Note: the PDK is modified. The flow below ran on ASAP7 with modified .lib files, in which the cells' delays, pin capacitances and power were randomly rescaled. The results are therefore not those of the original ASAP7. The other PDK files (.lef, .gds, wire RC) are unchanged.

## src/rtl/mem_arb_pkg.sv

```systemverilog
// Shared types for the unified-memory port arbiter: FSM states, access owner and
// a width helper for the down-counters.
package mem_arb_pkg;

  typedef enum logic [1:0] {
    ARB_IDLE   = 2'd0,
    ARB_ACCESS = 2'd1,
    ARB_RESP   = 2'd2
  } arb_state_t;

  typedef enum logic {
    OWN_IF = 1'b0,
    OWN_DM = 1'b1
  } arb_owner_t;

  // Bits needed to hold values 0..n-1, never less than one.
  function automatic int cntWidth(input int n);
    return (n > 1) ? $clog2(n) : 1;
  endfunction

endpackage

```

## src/rtl/mem_port_arbiter_pick.sv

```systemverilog
// Combinational winner select between the fetch and data ports.
// Data wins by default; a starved fetch wins once the counter reaches its limit.
module arb_pick
  import mem_arb_pkg::*;
#(
  parameter int STARVE_MAX = 3,
  parameter int SC_W       = cntWidth(STARVE_MAX + 1)
) (
  input  logic            ifReq,
  input  logic            dmReq,
  input  logic [SC_W-1:0] starveCnt,
  output logic            anyReq,
  output logic            grantIf
);

  assign anyReq  = ifReq | dmReq;
  assign grantIf = ifReq & (~dmReq | (starveCnt == SC_W'(STARVE_MAX)));

endmodule

```

## src/rtl/mem_port_arbiter.sv

```systemverilog
// Shares one single-ported memory between instruction fetch and data load/store,
// sequencing each access over MEM_LAT cycles and returning a one-cycle ack.
//
// state      | meaning
// ARB_IDLE   | no access in flight; sample requests, pick winner, raise strobes
// ARB_ACCESS | strobes held, latency counter running down to zero
// ARB_RESP   | winner's ack high for this single cycle
module mem_port_arbiter
  import mem_arb_pkg::*;
#(
  parameter int ADDR_W     = 32,
  parameter int DATA_W     = 32,
  parameter int MEM_LAT    = 1,
  parameter int STARVE_MAX = 3
) (
  input  logic              clk,
  input  logic              rst,
  input  logic              if_req,
  input  logic [ADDR_W-1:0] if_addr,
  output logic              if_ack,
  output logic [DATA_W-1:0] if_rdata,
  input  logic              dm_req,
  input  logic              dm_we,
  input  logic [ADDR_W-1:0] dm_addr,
  input  logic [DATA_W-1:0] dm_wdata,
  output logic              dm_ack,
  output logic [DATA_W-1:0] dm_rdata,
  output logic [ADDR_W-1:0] mem_addr,
  output logic [DATA_W-1:0] mem_wdata,
  output logic              mem_read,
  output logic              mem_write,
  input  logic [DATA_W-1:0] mem_rdata,
  output logic              stall
);

  localparam int CNT_W = cntWidth(MEM_LAT);
  localparam int SC_W  = cntWidth(STARVE_MAX + 1);

  if (MEM_LAT < 1) begin : gBadLat
    $error("mem_port_arbiter: MEM_LAT must be at least 1");
  end

  arb_state_t       state;
  arb_owner_t       owner;
  logic [CNT_W-1:0] cnt;
  logic [SC_W-1:0]  starveCnt;
  logic             anyReq;
  logic             grantIf;

  arb_pick #(
    .STARVE_MAX (STARVE_MAX),
    .SC_W       (SC_W)
  ) uPick (
    .ifReq     (if_req),
    .dmReq     (dm_req),
    .starveCnt (starveCnt),
    .anyReq    (anyReq),
    .grantIf   (grantIf)
  );

  always_ff @(posedge clk) begin
    if (rst) begin
      state     <= ARB_IDLE;
      owner     <= OWN_IF;
      cnt       <= '0;
      starveCnt <= '0;
      mem_addr  <= '0;
      mem_wdata <= '0;
      mem_read  <= 1'b0;
      mem_write <= 1'b0;
      if_ack    <= 1'b0;
      dm_ack    <= 1'b0;
      if_rdata  <= '0;
      dm_rdata  <= '0;
    end else begin
      if_ack <= 1'b0;
      dm_ack <= 1'b0;
      unique case (state)
        ARB_IDLE: begin
          if (anyReq) begin
            owner     <= grantIf ? OWN_IF : OWN_DM;
            mem_addr  <= grantIf ? if_addr : dm_addr;
            mem_read  <= grantIf | ~dm_we;
            mem_write <= ~grantIf & dm_we;
            cnt       <= CNT_W'(MEM_LAT - 1);
            if (!grantIf) begin
              mem_wdata <= dm_wdata;
            end
            // Only data grants that actually kept a fetch waiting count as starvation.
            if (grantIf) begin
              starveCnt <= '0;
            end else if (if_req && (starveCnt != SC_W'(STARVE_MAX))) begin
              starveCnt <= starveCnt + 1'b1;
            end
            state <= ARB_ACCESS;
          end
        end
        ARB_ACCESS: begin
          if (cnt == '0) begin
            if (mem_read) begin
              if (owner == OWN_IF) begin
                if_rdata <= mem_rdata;
              end else begin
                dm_rdata <= mem_rdata;
              end
            end
            if (owner == OWN_IF) begin
              if_ack <= 1'b1;
            end else begin
              dm_ack <= 1'b1;
            end
            mem_read  <= 1'b0;
            mem_write <= 1'b0;
            state     <= ARB_RESP;
          end else begin
            cnt <= cnt - 1'b1;
          end
        end
        ARB_RESP: begin
          state <= ARB_IDLE;
        end
        default: begin
          state <= ARB_IDLE;
        end
      endcase
    end
  end

  assign stall = (if_req & ~if_ack) | (dm_req & ~dm_ack);

endmodule

```

## config.mk

```make
export PLATFORM = asap7
export DESIGN_NAME = mem_port_arbiter
export DESIGN_NICKNAME = d
export VERILOG_FILES = /design/src/rtl/mem_arb_pkg.sv /design/src/rtl/mem_port_arbiter_pick.sv /design/src/rtl/mem_port_arbiter.sv
export SDC_FILE = /design/constraint.sdc
export NUM_CORES = 1
export LEC_CHECK = 0
export BUFFER_PORTS_ARGS = -buffer_cell BUFx2_ASAP7_75t_R
export CORE_AREA = 1 1 21 21.2
export CORNER = TC
export DETAILED_ROUTE_END_ITERATION = 6
export DIE_AREA = 0 0 22 22.2
export PLACE_DENSITY = 0.44
export SLEW_MARGIN = 20
export SYNTH_ARGS = -nofsm -noshare
export SYNTH_HDL_FRONTEND = slang
export SYNTH_SLANG_ARGS = --single-unit
export TC_NLDM_LIB_FILES = /design/modified/asap7sc7p5t_AO_RVT_TT_nldm_211120.lib /design/modified/asap7sc7p5t_INVBUF_RVT_TT_nldm_220122.lib /design/modified/asap7sc7p5t_OA_RVT_TT_nldm_211120.lib /design/modified/asap7sc7p5t_SIMPLE_RVT_TT_nldm_211120.lib /design/modified/asap7sc7p5t_SEQ_RVT_TT_nldm_220123.lib
```

## constraint.sdc

```tcl
# times in ps, capacitances in fF
create_clock -name clk -period 440 [get_ports clk]
set_input_delay 66 -clock clk [delete_from_list [all_inputs] [get_ports clk]]
set_output_delay 66 -clock clk [all_outputs]
set_load 10 [all_outputs]
```

## asap7_excerpts/config.mk

```make
# Some lines of asap7/config.mk
# The design's config.mk overrides what is set with ?=.
export DONT_USE_CELLS          = *x1p*_ASAP7* *xp*_ASAP7*
export DONT_USE_CELLS          += SDF* ICG*
export MIN_ROUTING_LAYER       ?= M2
export MIN_CLK_ROUTING_LAYER   ?= M4
export MAX_ROUTING_LAYER       ?= M7
```

## asap7_excerpts/tech.lef

```lef
# Some lines of asap7/lef/asap7_tech_1x_201209.lef
LAYER M1
  TYPE ROUTING ;
  DIRECTION VERTICAL ;
  PITCH 0.036 ;
  WIDTH 0.018 ;
END M1
LAYER M2
  TYPE ROUTING ;
  DIRECTION HORIZONTAL ;
  WIDTH 0.018 ;
  PITCH 0.045 0.036 ;
END M2
LAYER M3
  TYPE ROUTING ;
  DIRECTION VERTICAL ;
  PITCH 0.036 ;
  WIDTH 0.018 ;
END M3
LAYER M4
  TYPE ROUTING ;
  DIRECTION HORIZONTAL ;
  PITCH 0.048 ;
  WIDTH 0.024 ;
END M4
LAYER M5
  TYPE ROUTING ;
  DIRECTION VERTICAL ;
  PITCH 0.048 ;
  WIDTH 0.024 ;
END M5
LAYER M6
  TYPE ROUTING ;
  DIRECTION HORIZONTAL ;
  PITCH 0.064 ;
  WIDTH 0.032 ;
END M6
LAYER M7
  TYPE ROUTING ;
  DIRECTION VERTICAL ;
  PITCH 0.064 ;
  WIDTH 0.032 ;
  TYPE ROUTING ;
  DIRECTION VERTICAL ;
END M7
# Some lines of asap7/lef/asap7sc7p5t_28_R_1x_220121a.lef
SITE asap7sc7p5t
  CLASS CORE ;
  SIZE 0.054 BY 0.270 ;
END asap7sc7p5t
```

## asap7_excerpts/setRC.tcl

```tcl
# Some lines of asap7/setRC.tcl
# Resistance in kohm and capacitance in fF, per um of wire. Final timing uses extracted values instead.
set_layer_rc -layer M2 -resistance 4.62311E-02 -capacitance 1.84542E-01
set_layer_rc -layer M3 -resistance 3.63251E-02 -capacitance 1.53955E-01
set_layer_rc -layer M4 -resistance 2.03083E-02 -capacitance 1.89434E-01
set_layer_rc -layer M5 -resistance 1.93005E-02 -capacitance 1.71593E-01
set_layer_rc -layer M6 -resistance 1.18619E-02 -capacitance 1.76146E-01
set_layer_rc -layer M7 -resistance 1.25311E-02 -capacitance 1.47030E-01
set_wire_rc -signal -resistance 3.23151E-02 -capacitance 1.73323E-01
set_wire_rc -clock -resistance 5.13971E-02 -capacitance 1.44549E-01
```

## asap7_excerpts/modified/cells.lib

```liberty
/* Modified .lib (not the original ASAP7 values) */
/* An excerpt, not the whole library; the values are the modified ones that the flow read. It holds,
   for a selection of cell families, the type with the most instances after synthesis. It also
   covers part of the worst setup path after layout. Delay tables are given for some arcs of that
   path, cut to the rows and columns near its slews and loads. Of an arc's conditions, only those
   that set its delay on the path are kept. Further tables are examples, with their first few index
   points only. All files have the units and conditions of the first. Other cells, attributes and
   tables are omitted. */
/* /design/modified/asap7sc7p5t_AO_RVT_TT_nldm_211120.lib (modified) */
library (asap7sc7p5t_AO_RVT_TT_nldm_211120) {
  delay_model : table_lookup;
  capacitive_load_unit (1,ff);
  leakage_power_unit : "1pW";
  time_unit : "1ps";
  voltage_unit : "1V";
  nom_voltage : 0.7;
  lu_table_template (delay_template_7x7_x1) {
    variable_1 : input_net_transition;
    variable_2 : total_output_net_capacitance;
  }
  cell (AOI211x1_ASAP7_75t_R) {
    area : 0.17496;
    leakage_power () {
      value : 104.248;
    }
    pin (Y) {
      direction : output;
      function : "(!A1 * !B * !C) + (!A2 * !B * !C)";
      timing () {
        related_pin : "A1";
        timing_sense : negative_unate;
        timing_type : combinational;
        cell_rise (delay_template_7x7_x1) {
          index_1 ("5, 10, 20");
          index_2 ("0.72, 1.44, 2.88");
          values ( \
            "8.90102, 11.7125, 17.3044", \
            "9.77403, 12.5931, 18.1949", \
            "11.2261, 14.0794, 19.6875" \
          );
        }
      }
    }
    pin (A1) {
      direction : input;
      capacitance : 0.919914;
    }
    pin (A2) {
      direction : input;
      capacitance : 1.01366;
    }
    pin (B) {
      direction : input;
      capacitance : 0.986353;
    }
    pin (C) {
      direction : input;
      capacitance : 1.07989;
    }
  }
}
/* /design/modified/asap7sc7p5t_INVBUF_RVT_TT_nldm_220122.lib (modified) */
library (asap7sc7p5t_INVBUF_RVT_TT_nldm_211120) {
  lu_table_template (delay_template_7x7_x1) {
    variable_1 : input_net_transition;
    variable_2 : total_output_net_capacitance;
  }
  power_lut_template (power_template_7x7_x1) {
    variable_1 : input_transition_time;
    variable_2 : total_output_net_capacitance;
  }
  cell (BUFx24_ASAP7_75t_R) {
    area : 0.4374;
    pin (Y) {
      direction : output;
      function : "A";
      timing () {
        related_pin : "A";
        timing_sense : positive_unate;
        timing_type : combinational;
        cell_rise (delay_template_7x7_x1) {
          index_1 ("80, 160");
          index_2 ("23.04, 46.08, 92.16, 184.32");
          values ( \
            "38.8215, 43.6352, 52.1575, 68.1273", \
            "49.8266, 54.8454, 63.4937, 79.6451" \
          );
        }
      }
    }
    pin (A) {
      direction : input;
      capacitance : 2.98483;
    }
  }
  cell (BUFx2_ASAP7_75t_R) {
    area : 0.0729;
    leakage_power () {
      value : 281.038;
    }
    pin (Y) {
      direction : output;
      function : "A";
    }
    pin (A) {
      direction : input;
      capacitance : 0.678534;
    }
  }
  cell (INVx1_ASAP7_75t_R) {
    area : 0.04374;
    leakage_power () {
      value : 113.573;
    }
    pin (Y) {
      direction : output;
      function : "!A";
      timing () {
        related_pin : "A";
        timing_sense : negative_unate;
        timing_type : combinational;
        cell_rise (delay_template_7x7_x1) {
          index_1 ("5, 10");
          index_2 ("0.72, 1.44, 2.88");
          values ( \
            "4.97315, 7.0857, 11.2144", \
            "6.26354, 8.36345, 12.4653" \
          );
        }
      }
      internal_power () {
        related_pin : "A";
        rise_power (power_template_7x7_x1) {
          index_1 ("5, 10, 20");
          index_2 ("0.72, 1.44");
          values ( \
            "0.0838874, 0.0860823", \
            "0.0802035, 0.0822742", \
            "0.0789118, 0.0802208" \
          );
        }
      }
    }
    pin (A) {
      direction : input;
      capacitance : 0.700519;
    }
  }
}
/* /design/modified/asap7sc7p5t_OA_RVT_TT_nldm_211120.lib (modified) */
library (asap7sc7p5t_OA_RVT_TT_nldm_211120) {
  lu_table_template (delay_template_7x7_x1) {
    variable_1 : input_net_transition;
    variable_2 : total_output_net_capacitance;
  }
  power_lut_template (power_template_7x7_x1) {
    variable_1 : input_transition_time;
    variable_2 : total_output_net_capacitance;
  }
  cell (OA21x2_ASAP7_75t_R) {
    area : 0.10206;
    leakage_power () {
      value : 188.491;
    }
    pin (Y) {
      direction : output;
      function : "(A1 * B) + (A2 * B)";
      timing () {
        related_pin : "A2";
        timing_sense : positive_unate;
        timing_type : combinational;
        cell_rise (delay_template_7x7_x1) {
          index_1 ("80, 160");
          index_2 ("1.44, 2.88, 5.76");
          values ( \
            "34.8954, 38.4171, 44.4179", \
            "43.7084, 47.4261, 53.5428" \
          );
        }
      }
      timing () {
        related_pin : "B";
        timing_sense : positive_unate;
        timing_type : combinational;
        when : "(A1 * !A2)";
        cell_rise (delay_template_7x7_x1) {
          index_1 ("5, 10, 20");
          index_2 ("1.44, 2.88");
          values ( \
            "20.2673, 23.6876", \
            "21.3375, 24.7562", \
            "23.4661, 26.8793" \
          );
        }
      }
      internal_power () {
        related_pin : "B";
        when : "(!A1 * A2)";
        rise_power (power_template_7x7_x1) {
          index_1 ("5, 10, 20");
          index_2 ("1.44, 2.88, 5.76");
          values ( \
            "0.125291, 0.131346, 0.137489", \
            "0.12262, 0.128492, 0.134792", \
            "0.119602, 0.12232, 0.129163" \
          );
        }
      }
    }
    pin (A1) {
      direction : input;
      capacitance : 0.798745;
    }
    pin (A2) {
      direction : input;
      capacitance : 0.842243;
    }
    pin (B) {
      direction : input;
      capacitance : 0.824622;
    }
  }
}
/* /design/modified/asap7sc7p5t_SIMPLE_RVT_TT_nldm_211120.lib (modified) */
library (asap7sc7p5t_SIMPLE_RVT_TT_nldm_211120) {
  lu_table_template (delay_template_7x7_x1) {
    variable_1 : input_net_transition;
    variable_2 : total_output_net_capacitance;
  }
  cell (AND4x1_ASAP7_75t_R) {
    area : 0.10206;
    leakage_power () {
      value : 108.711;
    }
    pin (Y) {
      direction : output;
      function : "(A * B * C * D)";
      timing () {
        related_pin : "A";
        timing_sense : positive_unate;
        timing_type : combinational;
        cell_rise (delay_template_7x7_x1) {
          index_1 ("5, 10");
          index_2 ("0.72, 1.44");
          values ( \
            "29.8503, 34.5258", \
            "31.1297, 35.8452" \
          );
        }
      }
    }
    pin (A) {
      direction : input;
      capacitance : 0.618405;
    }
    pin (B) {
      direction : input;
      capacitance : 0.574622;
    }
    pin (C) {
      direction : input;
      capacitance : 0.571276;
    }
    pin (D) {
      direction : input;
      capacitance : 0.59049;
    }
  }
  cell (NAND2x1_ASAP7_75t_R) {
    area : 0.08748;
    leakage_power () {
      value : 171.523;
    }
    pin (Y) {
      direction : output;
      function : "(!A) + (!B)";
      timing () {
        related_pin : "A";
        timing_sense : negative_unate;
        timing_type : combinational;
        cell_rise (delay_template_7x7_x1) {
          index_1 ("5, 10");
          index_2 ("0.72, 1.44");
          values ( \
            "8.71676, 11.2067", \
            "10.1577, 12.7294" \
          );
        }
      }
    }
    pin (A) {
      direction : input;
      capacitance : 1.23773;
    }
    pin (B) {
      direction : input;
      capacitance : 1.23791;
    }
  }
  cell (NOR2x1_ASAP7_75t_R) {
    area : 0.08748;
    leakage_power () {
      value : 114.067;
    }
    pin (Y) {
      direction : output;
      function : "(!A * !B)";
      timing () {
        related_pin : "A";
        timing_sense : negative_unate;
        timing_type : combinational;
        cell_rise (delay_template_7x7_x1) {
          index_1 ("5, 10, 20");
          index_2 ("0.72, 1.44");
          values ( \
            "10.8255, 14.098", \
            "12.5793, 15.8777", \
            "15.3639, 19.0341" \
          );
        }
      }
    }
    pin (A) {
      direction : input;
      capacitance : 1.0314;
    }
    pin (B) {
      direction : input;
      capacitance : 1.0477;
    }
  }
  cell (OR5x1_ASAP7_75t_R) {
    area : 0.11664;
    leakage_power () {
      value : 159.79;
    }
    pin (Y) {
      direction : output;
      function : "(A) + (B) + (C) + (D) + (E)";
      timing () {
        related_pin : "A";
        timing_sense : positive_unate;
        timing_type : combinational;
        cell_rise (delay_template_7x7_x1) {
          index_1 ("5, 10");
          index_2 ("0.72, 1.44, 2.88");
          values ( \
            "14.3909, 17.2069, 22.3785", \
            "15.8974, 18.6911, 23.8475" \
          );
        }
      }
    }
    pin (A) {
      direction : input;
      capacitance : 0.552827;
    }
    pin (B) {
      direction : input;
      capacitance : 0.502544;
    }
    pin (C) {
      direction : input;
      capacitance : 0.500766;
    }
    pin (D) {
      direction : input;
      capacitance : 0.501441;
    }
    pin (E) {
      direction : input;
      capacitance : 0.54136;
    }
  }
}
/* /design/modified/asap7sc7p5t_SEQ_RVT_TT_nldm_220123.lib (modified) */
library (asap7sc7p5t_SEQ_RVT_TT_nldm_220123) {
  lu_table_template (delay_template_7x7) {
    variable_1 : input_net_transition;
    variable_2 : total_output_net_capacitance;
  }
  power_lut_template (passive_power_template_7x1) {
    variable_1 : input_transition_time;
  }
  cell (DFFHQNx1_ASAP7_75t_R) {
    area : 0.2916;
    leakage_power () {
      value : 376.769;
    }
    pin (QN) {
      direction : output;
      function : "IQN";
      timing () {
        related_pin : "CLK";
        timing_sense : non_unate;
        timing_type : rising_edge;
        cell_rise (delay_template_7x7) {
          index_1 ("10, 20");
          index_2 ("2.88, 5.76, 11.52");
          values ( \
            "41.7709, 50.8188, 66.8905", \
            "43.9869, 53.0356, 69.107" \
          );
        }
      }
    }
    pin (CLK) {
      direction : input;
      capacitance : 0.531704;
      internal_power () {
        when : "(!D * !QN)";
        fall_power (passive_power_template_7x1) {
          index_1 ("5, 10, 20");
          values ( \
            "0.286919, 0.285203, 0.282253" \
          );
        }
      }
    }
    pin (D) {
      direction : input;
      capacitance : 0.625881;
    }
    ff (IQN,IQNN) {
      clocked_on : "CLK";
      next_state : "!D";
    }
  }
}
```

Results with the modified .lib:
======== Use of the excerpt's cells after synthesis ========
cells by type
  library cell      count  area (µm²)
  INVx1             171    7.480
  DFFHQNx1          137    39.949
  OA21x2            99     10.104
  OR5x1             64     7.465
  BUFx2             58     4.228
  NAND2x1           34     2.974
  AOI211x1          32     5.599
  AND4x1            3      0.306
  NOR2x1            1      0.087
  other types (15)  171    19.887
  all cells         770    98.080

======== Slew, load and delay along the final worst setup path ========
With extracted wires. A load is pins plus wire; the timer also models wire resistance, so a delay can differ from the table's value at that load.
start of the path
  path type ............................... register -> register
  clock arrival at the launching flip-flop .. 76.8 ps
arcs
  library cell  arc        edges         wire delay to the input (ps)  input transition (ps)  fanout  output load (fF)  cell delay (ps)
  DFFHQNx1      CLK -> QN  rise -> rise  0.0                           13.6                   6       5.02              49.0
  OA211x2       B -> Y     rise -> rise  0.8                           38.9                   37      32.94             83.6
  BUFx24        A -> Y     rise -> rise  7.3                           156.0                  51      75.56             50.8
  OA21x2        A2 -> Y    rise -> rise  31.1                          104.3                  1       0.87              36.1
  OA21x2        B -> Y     rise -> rise  0.1                           12.1                   1       0.70              20.0
end of the path
  arrival time ............................ 355.7 ps
  required time ........................... 505.8 ps
  path slack .............................. 150.1 ps

Results with the modified .lib:
==> impl_metrics.py <==
metrics = {
    "clock_tree": {
        "cts_resized": 0,
        "cts_max_path_buffers": 2,
        "numCtsBuffers": 17,
        "cts_hold_buf": 0,
        "htree_num_levels": 4,
        "clock_sinks": 137,
        "cts_tree": "built",
        "clk_pin_slew_ps": 14,
        "postCtsSetupRepairBufs": 0,
        "cts-root-buf": "BUFx4",
        "clock_latency_ps": 77,
    },
    "die": {
        "dieHeight_um": 22.2,
        "initial_core_util_pct": 24.6,
        "io_pins": 266,
        "dieArea_um2": 488,
        "core-area_um2": 398,
        "rows": 74,
        "die_w_um": 22,
    },
    "power": {
        "p_switching_w": 0.000392,
        "vdd_drop_max_mv": 1.90,
        "swShare_pct": 47.8,
        "intPower_w": 0.000428,
        "leakagePower_nw": 180,
        "power_frac_seq_pct": 26.3,
        "p_clk_share_pct": 39.8,
        "combPwrFrac_pct": 33.9,
        "p_per_area_nw_per_um2": 6740,
    },
    "synthesis": {
        "yosysSeqAreaShare_pct": 40.7,
        "synth_area_um2": 98.1,
        "yosysWarnings": 1,
        "yosys-top-cells-area": "DFFHQNx1 (41%), OA211x2 (12%), OA21x2 (10%)",
        "yosysUniqueCellTypes": 24,
        "yosysTopAreaCell": "DFFHQNx1",
        "synth_fp_nets": 903,
        "syn-instance-count": 770,
        "ys.flop_type": "DFFHQNx1",
        "synth_top_area_share_pct": 40.7,
        "postSynthAreaPerCell_um2": 0.127,
        "async_flop_share_pct": 0,
        "ys_ff_latch": 137,
    },
    "sta": {
        "finalHoldViolCount": 0,
        "post-route-period-util_pct": 65.9,
        "report.final.setup_viol": 0,
        "tns_ps": 0,
        "tightest_slew_ps": 201,
        "max_freq_mhz": 3450,
        "fin_crit_ps": 290,
        "layout_setup_ws_ps": 150,
        "rsz0062_at_grt": "false",
        "relSlewSlack_pct": 37.3,
        "maxSlewViolCount": 0,
        "fin_worst_skew_ps": 5.10,
    },
    "detailed_routing": {
        "dr_wl_m3_um": 1270,
        "dr_total_vias": 8000,
        "via_per_inst": 6.97,
        "antenna_left": 0,
        "wl_per_cell_um": 2.58,
        "dr.pass1.iters": 4,
        "wl_m4_um": 333,
        "drtIter0Drc": 118,
        "drc": 0,
        "drt_wl_total_um": 2960,
        "wl_m2_um": 1230,
    },
    "worst_setup_path": {
        "crit_family": "compound AO/OA/AOI/OAI gates",
        "crit_buf_inv": 1,
        "max_stage_delay_ps": 84,
        "startpoint_type": "register",
        "worst_ep_arrival_time_ps": 356,
        "crit_path_max_fanout": 51,
        "crit_path_cell_trace": "OA211x2 > BUFx24 > OA21x2 > OA21x2",
        "critPathRequiredTime_ps": 506,
        "crit_top_cell": "OA21x2",
        "cp-end-kind": "register",
        "crit_type": "reg2reg",
        "crit_slowest_cell": "OA211x2",
    },
    "finish": {
        "diodes": 0,
        "fill_cells": 1954,
        "finalNetCount": 1120,
        "drive_above_1_share_pct": 51.5,
        "multi_input_area_um2": 43.3,
        "seqCellArea_um2": 39.9,
        "syn2layout_area_growth_pct": 24.0,
    },
    "global_route": {
        "grt_max_degree": 68,
        "grt_pass1_vias": 7524,
        "groute.usage.overall_pct": 7.26,
        "grt_pass1_wl_um": 4370,
        "gr-total-overflow": 0,
    },
    "place": {
        "gp_congestion": 0.536,
        "port_buffers": 265,
        "dpl.hpwl_um": 1970,
        "post-place-ws_ps": 132,
    },
    "flow_run": {
        "maxCapViolations": 0,
    },
    "outcome": {
        "status": "finished clean",
    },
    "worst_hold_path": {
        "hold_class": "in2reg",
    },
}
## final timing paths
| check | start | to | slack, ps | cells after the start |
|---|---|---|---|---|
| worst max-delay path | state[1] | mem_addr[4] | 150 | 4 |
| worst min-delay path | dm_we | mem_read | 15 | 3 |
| worst max register to register | state[1] | mem_addr[4] | 150 | 4 |
| worst min register to register | mem_wdata[28] | mem_wdata[28] | 39 | 1 |
## area by class of cell
type / instances / share of cell area [%]
Tap cell: 148 / 3.55
Clock buffer: 26 / 3.92
Sequential cell: 137 / 32.8
Multi-Input combinational cell: 378 / 35.6
Clock inverter: 5 / 0.324
Inverter: 171 / 6.17
Timing Repair Buffer: 282 / 17.6
## cells in the mapped netlist, types with 2 or more instances
| cell type | count |
|---|---|
| AND3x1 | 3 |
| INVx1 | 171 |
| OR5x1 | 64 |
| NAND2x1 | 34 |
| OA21x2 | 99 |
| AOI21x1 | 2 |
| BUFx6f | 8 |
| BUFx3 | 14 |
| BUFx12f | 2 |
| AO21x1 | 2 |
| AND4x1 | 3 |
| DFFHQNx1 | 137 |
| BUFx4f | 2 |
| AO32x1 | 2 |
| OA211x2 | 97 |
| OAI21x1 | 34 |
| AOI211x1 | 32 |
| BUFx2 | 58 |
## placed cells by master (no fill, tap or decap), drive strengths merged
master and n:
BUF 308, INV 176, DFFHQN 137, OA21 99, OA211 97, OR5 64
NAND2 34, OAI21 34, AOI211 32, AND4 3, AND3 3, AO21 2
AO32 2, AOI21 2, AND2 2, AO22 1, OR4 1, NOR2 1
OR2 1
## worst min-delay path, stage by stage
cell	delay [ps]
BUFx2	15
OAI21x1	7
AO32x1	12
## power groups by stage
stage	registers (W)	clock network, W	logic, W
2_1_floorplan	0.000221	0	0.000227
3_3_place_gp	0.000221	0	0.000280
3_5_place_dp	0.000221	0	0.000280
4_1_cts	0.000216	0.000335	0.000281
5_1_grt	0.000217	0.000348	0.000291
6_report	0.000216	0.000327	0.000278
## state kept, by name, summed over array words and instances (netlist names), 2 cells and up
register,count
mem_wdata,32
if_rdata,32
mem_addr,32
state,2
starveCnt,2
dm_rdata,32
## cell families after synthesis
group / count (synthesis) / share of synthesized area (%)
flops: 137 / 40.7
compound gates: 269 / 32.4
buf+inv: 255 / 15.1
simple gates: 109 / 11.7
## per-stage QoR
stage          util (%)  std cells  power [W]  hold WS [ps]  cell area (um2)
4_1_cts            30.6       1147   0.000831          11.1              122
5_1_grt            30.6       1147   0.000855          8.99              122
3_3_place_gp       29.3       1116   0.000501          38.9              116
6_report           30.6       1147   0.000820          15.4              122
3_5_place_dp       29.3       1116   0.000501          38.7              116
2_1_floorplan         -        770   0.000447          37.8             98.1
## metal layers
metal | track usage (%) | vias up | part of all wire [%]
M1 | - | 3105 | -
M2 | 16.4 | 4250 | 42
M3 | 13.0 | 522 | 43
M4 | 4.35 | 123 | 11
M5 | 2.01 | 0 | 4.0
M6 | 0 | 0 | 0
M7 | 0 | - | 0
No activity file was read; power rests on OpenSTA's default activity.
